==> src/rtl/alu_nibble_sequencer.sv <==
// alu_nibble_sequencer: multi-precision front end driving a 4-bit ALU one nibble per pass with carry/borrow/shift fixups
//
// Ports:
//   clk, rst_n            clock (rising edge), asynchronous active-low reset
//   cmd_valid/cmd_ready   command handshake; cmd_ready high only when idle
//   cmd_op                3-bit op, ALU select encoding (ADD SUB AND OR XOR SHL SHR NOT)
//   cmd_a, cmd_b          4*NIBBLES-bit operands (cmd_b unused for SHL/SHR/NOT)
//   alu_a, alu_b, alu_sel registered drive to the external 4-bit ALU
//   alu_out, alu_carry    ALU result and carry/borrow, sampled at the next edge
//   rsp_valid/rsp_ready   response handshake
//   rsp_result, rsp_carry full result; carry, borrow or shifted-out bit
//   rsp_zero              only when ALU_SEQ_ZERO_FLAG_EN is defined: result == 0
module alu_nibble_sequencer #(
   parameter int NIBBLES = 4
) (
   input  logic                 clk,
   input  logic                 rst_n,
   input  logic                 cmd_valid,
   output logic                 cmd_ready,
   input  logic [2:0]           cmd_op,
   input  logic [4*NIBBLES-1:0] cmd_a,
   input  logic [4*NIBBLES-1:0] cmd_b,
   output logic [3:0]           alu_a,
   output logic [3:0]           alu_b,
   output logic [2:0]           alu_sel,
   input  logic [3:0]           alu_out,
   input  logic                 alu_carry,
   output logic                 rsp_valid,
   input  logic                 rsp_ready,
   output logic [4*NIBBLES-1:0] rsp_result,
   output logic                 rsp_carry
`ifdef ALU_SEQ_ZERO_FLAG_EN
   ,
   output logic                 rsp_zero
`endif
);
   localparam int W  = 4 * NIBBLES;
   localparam int CW = $clog2(NIBBLES);
   typedef enum logic [1:0] {IDLE, EXEC, FIX, DONE} state_t;
   state_t        state_q, state_d;
   logic [W-1:0]  a_q, a_d, b_q, b_d, res_q, res_d;
   logic [2:0]    op_q, op_d, alu_sel_q, alu_sel_d;
   logic [3:0]    alu_a_q, alu_a_d, alu_b_q, alu_b_d;
   logic [CW-1:0] cnt_q, cnt_d, idx, nidx;
   logic          p_q, p_d, pn_q, pn_d, carry_q, carry_d;
   logic          addsub, shl, shr, last, pn, adv;
`ifdef ALU_SEQ_ZERO_FLAG_EN
   logic          zero_q, zero_d;
   assign rsp_zero = zero_q;
`endif
   assign addsub = op_q[2:1] == 2'b00;
   assign shl    = op_q == 3'd5;
   assign shr    = op_q == 3'd6;
   // SHR walks nibbles high-to-low so the shifted bit flows downward
   assign idx    = shr ? CW'(NIBBLES - 1) - cnt_q : cnt_q;
   assign nidx   = shr ? idx - CW'(1) : idx + CW'(1);
   assign last   = cnt_q == CW'(NIBBLES - 1);
   // bit handed to the next nibble: ALU carry/borrow, or the bit shifted out of the original nibble
   assign pn     = addsub ? alu_carry : shl ? a_q[idx*4+3] : (shr & a_q[idx*4]);
   assign cmd_ready  = state_q == IDLE;
   assign rsp_valid  = state_q == DONE;
   assign rsp_result = res_q;
   assign rsp_carry  = carry_q;
   assign alu_a      = alu_a_q;
   assign alu_b      = alu_b_q;
   assign alu_sel    = alu_sel_q;
   always_comb begin
      state_d   = state_q;
      a_d       = a_q;
      b_d       = b_q;
      op_d      = op_q;
      res_d     = res_q;
      cnt_d     = cnt_q;
      p_d       = p_q;
      pn_d      = pn_q;
      carry_d   = carry_q;
      alu_a_d   = alu_a_q;
      alu_b_d   = alu_b_q;
      alu_sel_d = alu_sel_q;
      adv       = 1'b0;
`ifdef ALU_SEQ_ZERO_FLAG_EN
      zero_d    = zero_q;
`endif
      case (state_q)
         IDLE: if (cmd_valid) begin
            state_d   = EXEC;
            a_d       = cmd_a;
            b_d       = cmd_b;
            op_d      = cmd_op;
            cnt_d     = '0;
            p_d       = 1'b0;
            alu_a_d   = cmd_op == 3'd6 ? cmd_a[W-1 -: 4] : cmd_a[3:0];
            alu_b_d   = cmd_op <= 3'd4 ? cmd_b[3:0] : 4'h0;
            alu_sel_d = cmd_op;
         end
         EXEC: begin
            res_d[idx*4 +: 4] = alu_out;
            if (p_q && (addsub || shl || shr)) begin
               // inject the incoming bit: +/-1 for arithmetic, OR into the vacated bit for shifts
               state_d   = FIX;
               pn_d      = pn;
               alu_a_d   = alu_out;
               alu_b_d   = shr ? 4'h8 : 4'h1;
               alu_sel_d = addsub ? op_q : 3'b011;
            end else begin
               p_d = pn;
               adv = 1'b1;
            end
         end
         FIX: begin
            res_d[idx*4 +: 4] = alu_out;
            p_d = pn_q | (addsub & alu_carry);
            adv = 1'b1;
         end
         DONE: if (rsp_ready) state_d = IDLE;
      endcase
      if (adv) begin
         if (last) begin
            state_d = DONE;
            carry_d = p_d;
`ifdef ALU_SEQ_ZERO_FLAG_EN
            zero_d  = res_d == '0;
`endif
         end else begin
            state_d   = EXEC;
            cnt_d     = cnt_q + CW'(1);
            alu_a_d   = a_q[nidx*4 +: 4];
            alu_b_d   = op_q <= 3'd4 ? b_q[nidx*4 +: 4] : 4'h0;
            alu_sel_d = op_q;
         end
      end
   end
   always_ff @(posedge clk or negedge rst_n) begin
      if (!rst_n) begin
         state_q   <= IDLE;
         a_q       <= '0;
         b_q       <= '0;
         op_q      <= '0;
         res_q     <= '0;
         cnt_q     <= '0;
         p_q       <= 1'b0;
         pn_q      <= 1'b0;
         carry_q   <= 1'b0;
         alu_a_q   <= '0;
         alu_b_q   <= '0;
         alu_sel_q <= '0;
`ifdef ALU_SEQ_ZERO_FLAG_EN
         zero_q    <= 1'b0;
`endif
      end else begin
         state_q   <= state_d;
         a_q       <= a_d;
         b_q       <= b_d;
         op_q      <= op_d;
         res_q     <= res_d;
         cnt_q     <= cnt_d;
         p_q       <= p_d;
         pn_q      <= pn_d;
         carry_q   <= carry_d;
         alu_a_q   <= alu_a_d;
         alu_b_q   <= alu_b_d;
         alu_sel_q <= alu_sel_d;
`ifdef ALU_SEQ_ZERO_FLAG_EN
         zero_q    <= zero_d;
`endif
      end
   end
endmodule

==> config.mk <==
export PLATFORM = ihp-sg13g2
export DESIGN_NAME = alu_nibble_sequencer
export DESIGN_NICKNAME = d
export VERILOG_FILES = /design/src/rtl/alu_nibble_sequencer.sv
export SDC_FILE = /design/constraint.sdc
export NUM_CORES = 1
export LEC_CHECK = 0
export BUFFER_PORTS_ARGS = -buffer_cell sg13g2_buf_2
export CORE_MARGIN = 22
export CORE_UTILIZATION = 40
export CTS_BUF_LIST = sg13g2_buf_8
export CTS_CLUSTER_SIZE = 8
export DETAILED_ROUTE_END_ITERATION = 10
export SYNTH_ARGS = -nofsm -noshare
export SYNTH_HDL_FRONTEND = slang
export SYNTH_SLANG_ARGS = --single-unit
==> constraint.sdc <==
create_clock -name clk -period 1.54 [get_ports clk]
set_input_delay 0.308 -clock clk [delete_from_list [all_inputs] [get_ports clk]]
set_output_delay 0.308 -clock clk [all_outputs]
set_load 0.02 [all_outputs]
==> results of run 1 <==
## power by group through the flow
| stage | clock [uW] | sequential [uW] | combinational [uW] |
|---|---|---|---|
| finish | 1340 | 4100 | 3130 |
| global route | 1450 | 4180 | 3390 |
| CTS | 1370 | 4110 | 3140 |
| detailed placement | 0 | 4120 | 3120 |
| global placement | 0 | 4100 | 3060 |
| floorplan | 0 | 4170 | 2190 |
## final cells by class
cell class	count	area share, %
sequential	69	42.45
multi-input combinational	230	38.80
timing repair buffer	115	12.21
clock buffer	17	5.035
clock inverter	11	0.7519
inverter	11	0.7519
## logic make-up (layout without fill, tap and decap cells)
kind of cell / after synthesis / after routing / share of synthesized area (%)
AO/OA/AOI/OAI: 44 / 44 / 7.058
XOR/XNOR: 2 / 2 / 0.4312
buffers and inverters: 31 / 154 / 3.907
flip-flops: 69 / 69 / 50.20
multiplexers: 80 / 80 / 23.93
AND/OR/NAND/NOR: 104 / 104 / 14.47
## registers in the layout, indices dropped and copies added, names as in the netlist
signal,cells
a_q,16
state_q,2
rsp_carry,1
alu_b,4
rsp_result,16
b_q,16
pn_q,1
alu_sel,3
alu_a,4
p_q,1
cnt_q,2
op_q,3
## final timing paths
kind	start	to	slack [ns]	depth (start not counted)
worst min-delay path	cmd_b[10]	b_q[10]	0.27	2
min in group asynchronous	rst_n	a_q[11]	0.31	1
worst max register to register	op_q[2]	alu_b[3]	0.19	6
worst min register to register	pn_q	pn_q	0.31	2
max in group asynchronous	rst_n	rsp_result[2]	0.77	3
worst max-delay path	op_q[2]	alu_b[3]	0.19	6
## placed cells by master, fill, tap and decap left out, types with 11 or more instances in the layout
master,instances
buf_1,39
buf_8,17
and2_1,11
o21ai_1,16
nand2b_1,14
inv_1,22
a21oi_1,11
a221oi_1,11
nor2_1,17
dfrbpq_1,69
mux2_1,72
buf_2,76
## metal layers
metal	global-route usage (%)	vias to the layer above	wire length, um
Metal1	-	1485	-
Metal2	15.13	1289	6971
Metal3	10.51	43	6496
Metal4	0	0	208
Metal5	0	-	0
## metrics by stage
step	hold slack [ns]	utilization, %	std cells
after global placement	0.2987	45.04	425
after floorplan	0.2751	-	330
after global routing	0.2449	47.81	453
final	0.2676	47.81	453
after detailed placement	0.3012	45.04	425
after CTS	0.2580	47.81	453
## worst max-delay path, delay by kind of cell (launching register included)
kind	cells	cell delay [ns]
and+or+nand+nor	1	0.21
buffers and inverters	1	0.19
AOI/OAI and AO/OA	3	0.38
muxes	1	0.25
DFF	1	0.19
==> impl_metrics.py, run 1 <==
metrics = {
    "logic_synthesis": {
        "yosysUniqueCellTypes": 31,
        "seq_area_frac_synth_pct": 50.20,
        "netlist_area_um2": 6733,
        "synth_nets": 374,
        "ys_warn_count": 1,
        "netlist.top_cell.by_area": "dfrbpq_1",
        "ys_seq_elements": 69,
        "synth_area_leaders": "dfrbpq_1 (50%), mux2_1 (19%), mux4_1 (4.5%)",
        "yosysMostFrequentCell": "mux2_1",
        "avgSynthCellArea_um2": 20.40,
        "synth_cells": 330,
        "yosys-top-cells-count": "mux2_1 (72), dfrbpq_1 (69), nor2_1 (17), o21ai_1 (16), nand2b_1 (14)",
        "synth_top_area_share_pct": 50.20,
        "ys.flop_type": "dfrbpq_1",
    },
    "timing": {
        "drv_fanout": 1,
        "period_share_pct": 87.43,
        "slew_viol_final": 0,
        "period_needed_ns": 1.346,
        "hold_viol_final": 0,
        "skew_ns": 0.007697,
        "fin_ws_ns": 0.1936,
        "setup_viol_count_final": 0,
        "fmax_mhz": 742.7,
        "slew_headroom_pct": 86.73,
        "setup_tns_ns": 0,
        "grt_setup_unrepaired": "false",
        "worstMarginPinSlew_ns": 0.3326,
    },
    "pwr": {
        "swShare_pct": 27.85,
        "internal-power_uw": 6179,
        "power.total_uw": 8565,
        "p_sw_uw": 2386,
        "combPwrFrac_pct": 36.5,
        "ir_drop_v": 0.01427,
        "p_per_area_nw_per_um2": 1076,
        "pwr-share-seq_pct": 47.8,
        "p_leak_uw": 0.5916,
        "clockPowerShare_pct": 15.7,
    },
    "placement": {
        "place_ws_ns": 0.1753,
        "gp_congestion": 0.5286,
        "portBuffers": 73,
        "dpl-instance-area_um2": 7503,
        "hpwl_mm": 10.92,
    },
    "run": {
        "maxCapViolations": 0,
    },
    "global_route": {
        "grt_overflow_total": 0,
        "grt_pass1_vias": 3031,
        "grt_pass1_wl_mm": 21.01,
        "antenna_found_initial": 0,
        "grt_max_degree": 17,
        "grt.total_usage_pct": 6.279,
    },
    "detailed_routing": {
        "via_per_inst": 6.219,
        "num_vias": 2817,
        "drtIter0Drc": 130,
        "wl_mm": 13.68,
        "drcViolationCount": 0,
        "drt-pass1-iter-count": 4,
        "avgRoutedWirePerCell_um": 30.19,
        "ant_nets": 0,
    },
    "clocking": {
        "clockBufferDepth": 2,
        "cts.sink_count": 69,
        "cts_root_buffer": "buf_8",
        "cts_tree": "built",
        "cts_buffers": 17,
        "cts_hold_buffers": 0,
        "clkLatencyLatePin_ns": 0.23,
        "clkTransAtPathRegs_ns": 0.03,
        "h-tree-depth": 4,
        "cts.repair.resized": 0,
        "cts_setup_buffers": 0,
    },
    "setup_path": {
        "crit_arrival_ns": 1.44,
        "worstPathCellList": "nor2b_1, mux2_1, o21ai_1, buf_1, a221oi_1, a21oi_1",
        "crit_required_ns": 1.64,
        "cp-end-kind": "flop",
        "max_stage_delay_ns": 0.25,
        "critical_path.max_fanout": 6,
        "worstSetupPathType": "reg2reg",
        "worst_setup_path_start_kind": "flop",
        "crit_slowest_cell": "mux2_1",
    },
    "die": {
        "start_util_pct": 40.42,
        "core_area_um2": 16660,
        "die_x_um": 173.7,
        "taps": 0,
        "io_pins": 74,
        "row_count": 34,
        "die_h_um": 173.7,
        "die_area_um2": 30190,
    },
    "finish": {
        "final_nets": 488,
        "layout-drive-gt1-share_pct": 21.41,
        "multiInputGateArea_um2": 3090,
        "area_delta_synth_final_pct": 18.27,
        "fill_cells": 969,
        "final_area_um2": 7963,
        "num_antenna_cells": 0,
        "seqCellArea_um2": 3380,
    },
    "status": {
        "violations": "max-fanout violations",
        "status": "complete, but fails checks",
    },
    "min_path": {
        "holdCritPathClass": "in2reg",
    },
}
No activity file was read; power rests on OpenSTA's default activity.
==> run 2: changes to the inputs <==
BUFFER_PORTS_ARGS = default   (was -buffer_cell sg13g2_buf_2)
DONT_BUFFER_PORTS = 1   (was default)
GPL_TIMING_DRIVEN = 0   (was default)
SLEW_MARGIN = 20   (was default)
==> impl_metrics.py, run 2 (synthesis results as in run 1) <==
metrics = {
    "clocking": {
        "cts_root_buffer": "buf_8",
        "cts_buffers": 17,
        "cts_hold_buffers": 0,
        "clkTransAtPathRegs_ns": 0.03,
        "cts_tree": "built",
        "clkLatencyLatePin_ns": 0.23,
        "cts.sink_count": 69,
        "clockBufferDepth": 2,
        "h-tree-depth": 4,
    },
    "min_path": {
        "holdCritPathClass": "in2async",
    },
    "detailed_routing": {
        "avgRoutedWirePerCell_um": 36.55,
        "drtIter0Drc": 221,
        "wl_mm": 14.00,
        "drt-pass1-iter-count": 4,
        "num_vias": 2660,
        "via_per_inst": 6.945,
        "drcViolationCount": 0,
        "ant_nets": 0,
    },
    "placement": {
        "place_inst": 349,
        "place_ws_ns": -0.2362,
        "gp_congestion": 0.5338,
        "hpwl_mm": 10.74,
        "portBuffers": 0,
    },
    "finish": {
        "area_delta_synth_final_pct": 10.97,
        "layout-drive-gt1-share_pct": 13.05,
        "num_antenna_cells": 0,
        "final_nets": 418,
        "final_common_cell": "mux2_1",
        "final_cells": 383,
        "mostFrequentLayoutCells": "mux2_1 (72), dfrbpq_1 (69), inv_1 (22)",
    },
    "setup_path": {
        "cp-end-kind": "flop",
        "r2r_start": "op_q[2]",
        "r2r_cells": 7,
        "crit_required_ns": 1.64,
        "max_stage_delay_ns": 0.27,
        "worst_setup_path_start_kind": "flop",
        "critical_path.max_fanout": 8,
        "crit_arrival_ns": 1.55,
        "worstSetupStartpoint": "op_q[2]",
        "crit_slowest_cell": "dfrbpq_1",
        "worstSetupPathType": "reg2reg",
        "rr_endpoint": "alu_a[1]",
        "path_common_cell": "mux2_1",
        "worstPathCellList": "nor2b_2, mux2_1, buf_8, buf_1, and3_1, or3_1, mux2_1",
        "reg2reg_slack_ns": 0.09,
    },
    "timing": {
        "drv_fanout": 1,
        "grt_setup_unrepaired": "false",
        "period_needed_ns": 1.446,
        "period_share_pct": 93.89,
        "setup_viol_count_final": 0,
        "slew_viol_final": 0,
        "skew_ns": 0.007304,
        "whs_ns": 0.1839,
        "fmax_mhz": 691.6,
        "worstMarginPinSlew_ns": 0.3588,
        "hold_viol_final": 0,
        "slew_headroom_pct": 85.69,
        "fin_ws_ns": 0.09407,
        "setup_tns_ns": 0,
    },
    "die": {
        "die_area_um2": 30190,
        "taps": 0,
        "die_x_um": 173.7,
        "io_pins": 74,
        "start_util_pct": 40.42,
        "row_count": 34,
        "die_h_um": 173.7,
        "core_area_um2": 16660,
    },
    "global_route": {
        "grt_pass1_vias": 2664,
        "grt_max_degree": 70,
        "grt_overflow_total": 0,
        "grt_pass1_wl_mm": 20.34,
        "antenna_found_initial": 0,
        "grt.total_usage_pct": 6.256,
    },
    "pwr": {
        "power.total_uw": 8446,
        "ir_drop_v": 0.01396,
        "p_per_area_nw_per_um2": 1130,
        "p_leak_uw": 0.6223,
    },
    "status": {
        "violations": "max-fanout violations",
        "status": "complete, but fails checks",
    },
    "run": {
        "maxCapViolations": 0,
    },
}
==> run 2: per-layer routing <==
layer / routed length [um] / track usage [%] / up-vias / part of all wire, %
Metal1: - / - / 1347 / -
Metal5: 0 / 0 / - / 0
Metal3: 6333 / 10.11 / 63 / 45
Metal2: 7208 / 15.55 / 1250 / 51
Metal4: 457 / 0 / 0 / 3.3
==> run 2: worst max-delay path by stage <==
| stage | end | slack (ns) |
|---|---|---|
| floorplan | alu_b[0] | 0.31 |
| global placement | alu_a[2] | 0.11 |
| detailed placement | b_q[1] | -0.24 |
| CTS | alu_a[1] | 0.03 |
| global route | alu_a[2] | 0.007 |
| finish | alu_a[1] | 0.09 |
==> run 2: what timing repair did <==
action	CTS	global route
endpoints found under the hold margin	0	0
cloned	1	0
setup buffers	3	0
endpoints found under the setup margin	33	40
resized for setup	9	12
pin swaps	3	2
==> run 2: worst max-delay path: cells and delay by family (launching register included) <==
kind                   cells  cell delay, ns
flip-flops                 1            0.27
AND/OR/NAND/NOR            3            0.49
buffers and inverters      2            0.23
multiplexers               2            0.33
==> run 2: area by class of cell <==
| type | instances | area (um2) |
|---|---|---|
| clock inverter | 11 | 59.88 |
| inverter | 11 | 59.88 |
| sequential | 69 | 3380 |
| buffer | 20 | 214.1 |
| clock buffer | 17 | 401.0 |
| multi-input combinational | 231 | 3106 |
| fill | 970 | 9184 |
| timing repair buffer | 24 | 250.4 |
==> run 2: stage by stage <==
step,instance area [um2],util [%]
after CTS,7394,44.39
after global placement,6733,40.42
after global routing,7472,44.86
after detailed placement,6871,41.25
final,7472,44.86
after floorplan,6733,-
==> run 2: power breakdown <==
group          switching, uW  internal (uW)
clock network            511            823
logic                   1190           1590
registers                635           3700
==> run 3: changes to the inputs <==
CORE_MARGIN = default   (was 22)
REMOVE_ABC_BUFFERS = 1   (was default)
==> impl_metrics.py, run 3 (synthesis results as in run 1) <==
metrics = {
    "detailed_routing": {
        "wl_mm": 13.68,
        "num_vias": 2621,
        "avgRoutedWirePerCell_um": 36.57,
        "ant_nets": 0,
        "drcViolationCount": 0,
        "drtIter0Drc": 200,
        "drt-pass1-iter-count": 4,
        "via_per_inst": 7.008,
    },
    "timing": {
        "slew_headroom_pct": 87.73,
        "period_share_pct": 93.60,
        "slew_viol_final": 0,
        "skew_ns": 0.004853,
        "setup_viol_count_final": 0,
        "fmax_mhz": 693.7,
        "worstMarginPinSlew_ns": 0.3077,
        "period_needed_ns": 1.441,
        "hold_viol_final": 0,
        "grt_setup_unrepaired": "false",
        "drv_fanout": 1,
    },
    "setup_path": {
        "crit_arrival_ns": 1.55,
        "max_stage_delay_ns": 0.22,
        "worstSetupPathType": "reg2reg",
        "critical_path.max_fanout": 8,
        "cp-end-kind": "flop",
        "crit_required_ns": 1.65,
        "worst_setup_path_start_kind": "flop",
        "cp_top_family": "simple AND/OR/NAND/NOR gates",
        "crit_slowest_cell": "nor2_2",
        "reg2reg_slack_ns": 0.1,
        "critPathBufInv": 4,
        "path_common_cell": "buf_2",
        "worstSetupStartpoint": "state_q[1]",
        "worstPathCellList": "buf_2, buf_2, nor2_2, and2_2, buf_8, buf_4, and2_1, or3_1, mux2_1",
        "r2r_start": "state_q[1]",
    },
    "die": {
        "io_pins": 74,
        "row_count": 33,
        "core_area_um2": 16110,
        "die_x_um": 164.7,
        "taps": 0,
        "start_util_pct": 41.80,
        "die_area_um2": 27140,
        "die_h_um": 164.7,
    },
    "finish": {
        "layout-drive-gt1-share_pct": 12.30,
        "final_area_um2": 7348,
        "final_core_util_pct": 45.62,
        "multiInputGateArea_um2": 3106,
        "seqCellArea_um2": 3382,
        "mostFrequentLayoutCells": "mux2_1 (72), dfrbpq_1 (68), inv_1 (22)",
        "final_common_cell": "mux2_1",
        "num_antenna_cells": 0,
        "fill_cells": 923,
        "area_delta_synth_final_pct": 9.135,
        "final_nets": 409,
    },
    "run": {
        "maxCapViolations": 0,
    },
    "global_route": {
        "grt_overflow_total": 0,
        "grt_pass1_wl_mm": 20.29,
        "grt_max_degree": 70,
        "grt_pass1_vias": 2755,
        "antenna_found_initial": 0,
        "grt.total_usage_pct": 6.959,
        "grt_use_metal4_pct": 0.3200,
        "metal2_usage_pct": 16.23,
        "grt_use_metal3_pct": 11.74,
        "grt-busiest-layer": "Metal2",
    },
    "clocking": {
        "clockBufferDepth": 2,
        "cts_hold_buffers": 0,
        "cts_buffers": 17,
        "cts.sink_count": 69,
        "clkTransAtPathRegs_ns": 0.03,
        "cts_root_buffer": "buf_8",
        "h-tree-depth": 4,
        "cts_tree": "built",
        "clkLatencyLatePin_ns": 0.23,
    },
    "placement": {
        "portBuffers": 0,
        "hpwl_mm": 10.08,
        "gp_congestion": 0.4791,
        "dpl-instance-area_um2": 6711,
    },
    "status": {
        "status": "complete, but fails checks",
        "violations": "max-fanout violations",
    },
    "pwr": {
        "ir_drop_v": 0.008712,
        "p_per_area_nw_per_um2": 1143,
        "p_leak_uw": 0.5958,
    },
    "min_path": {
        "holdCritPathClass": "in2async",
    },
}
## run 3: path summary, 6_finish.rpt
path | to | cells after the start
hold reg to reg | a_q[9] | 1
setup / recovery | alu_a[1] | 9
max in group asynchronous | rsp_result[12] | 0
hold / removal | a_q[0] | 0
min in group clk | op_q[2] | 2
setup reg to reg | alu_a[1] | 9
## run 3: metal layers
metal	routed length, um	vias to the layer above
Metal4	563	2
Metal3	6455	76
Metal1	-	1330
Metal5	0	-
Metal2	6658	1213
## run 3: cell type report
class,instances,share of cell area [%]
Inverter,11,0.8148
Clock inverter,11,0.8148
Timing Repair Buffer,35,4.617
Multi-Input combinational cell,231,42.27
Sequential cell,69,46.02
Clock buffer,17,5.457
## run 3: power by group
part	total [uW]	internal, uW	switching, uW
Sequential	4340	3700	637
Clock	1330	823	511
Combinational	2730	1550	1180
Total	8400	6070	2320
## run 3: repair_timing
action	4_1_cts	5_1_grt
resized for setup	12	16
gates cloned	1	0
endpoints found under the hold margin	0	0
pin swaps	4	4
endpoints found under the setup margin	48	51
setup buffers	6	3
## run 3: stage by stage
stage	hold WS (ns)	TNS, ns	std cells	total power (uW)	worst slack, ns
3_3_place_gp	0.2940	-19.44	310	6783	-0.7895
3_5_place_dp	0.2964	-7.269	335	6917	-0.4180
2_1_floorplan	0.2751	-0.8795	310	6259	-0.2521
5_1_grt	0.1737	0	374	8823	0.01362
4_1_cts	0.1854	0	370	8359	0.0005941
6_report	0.1887	0	374	8397	0.09856
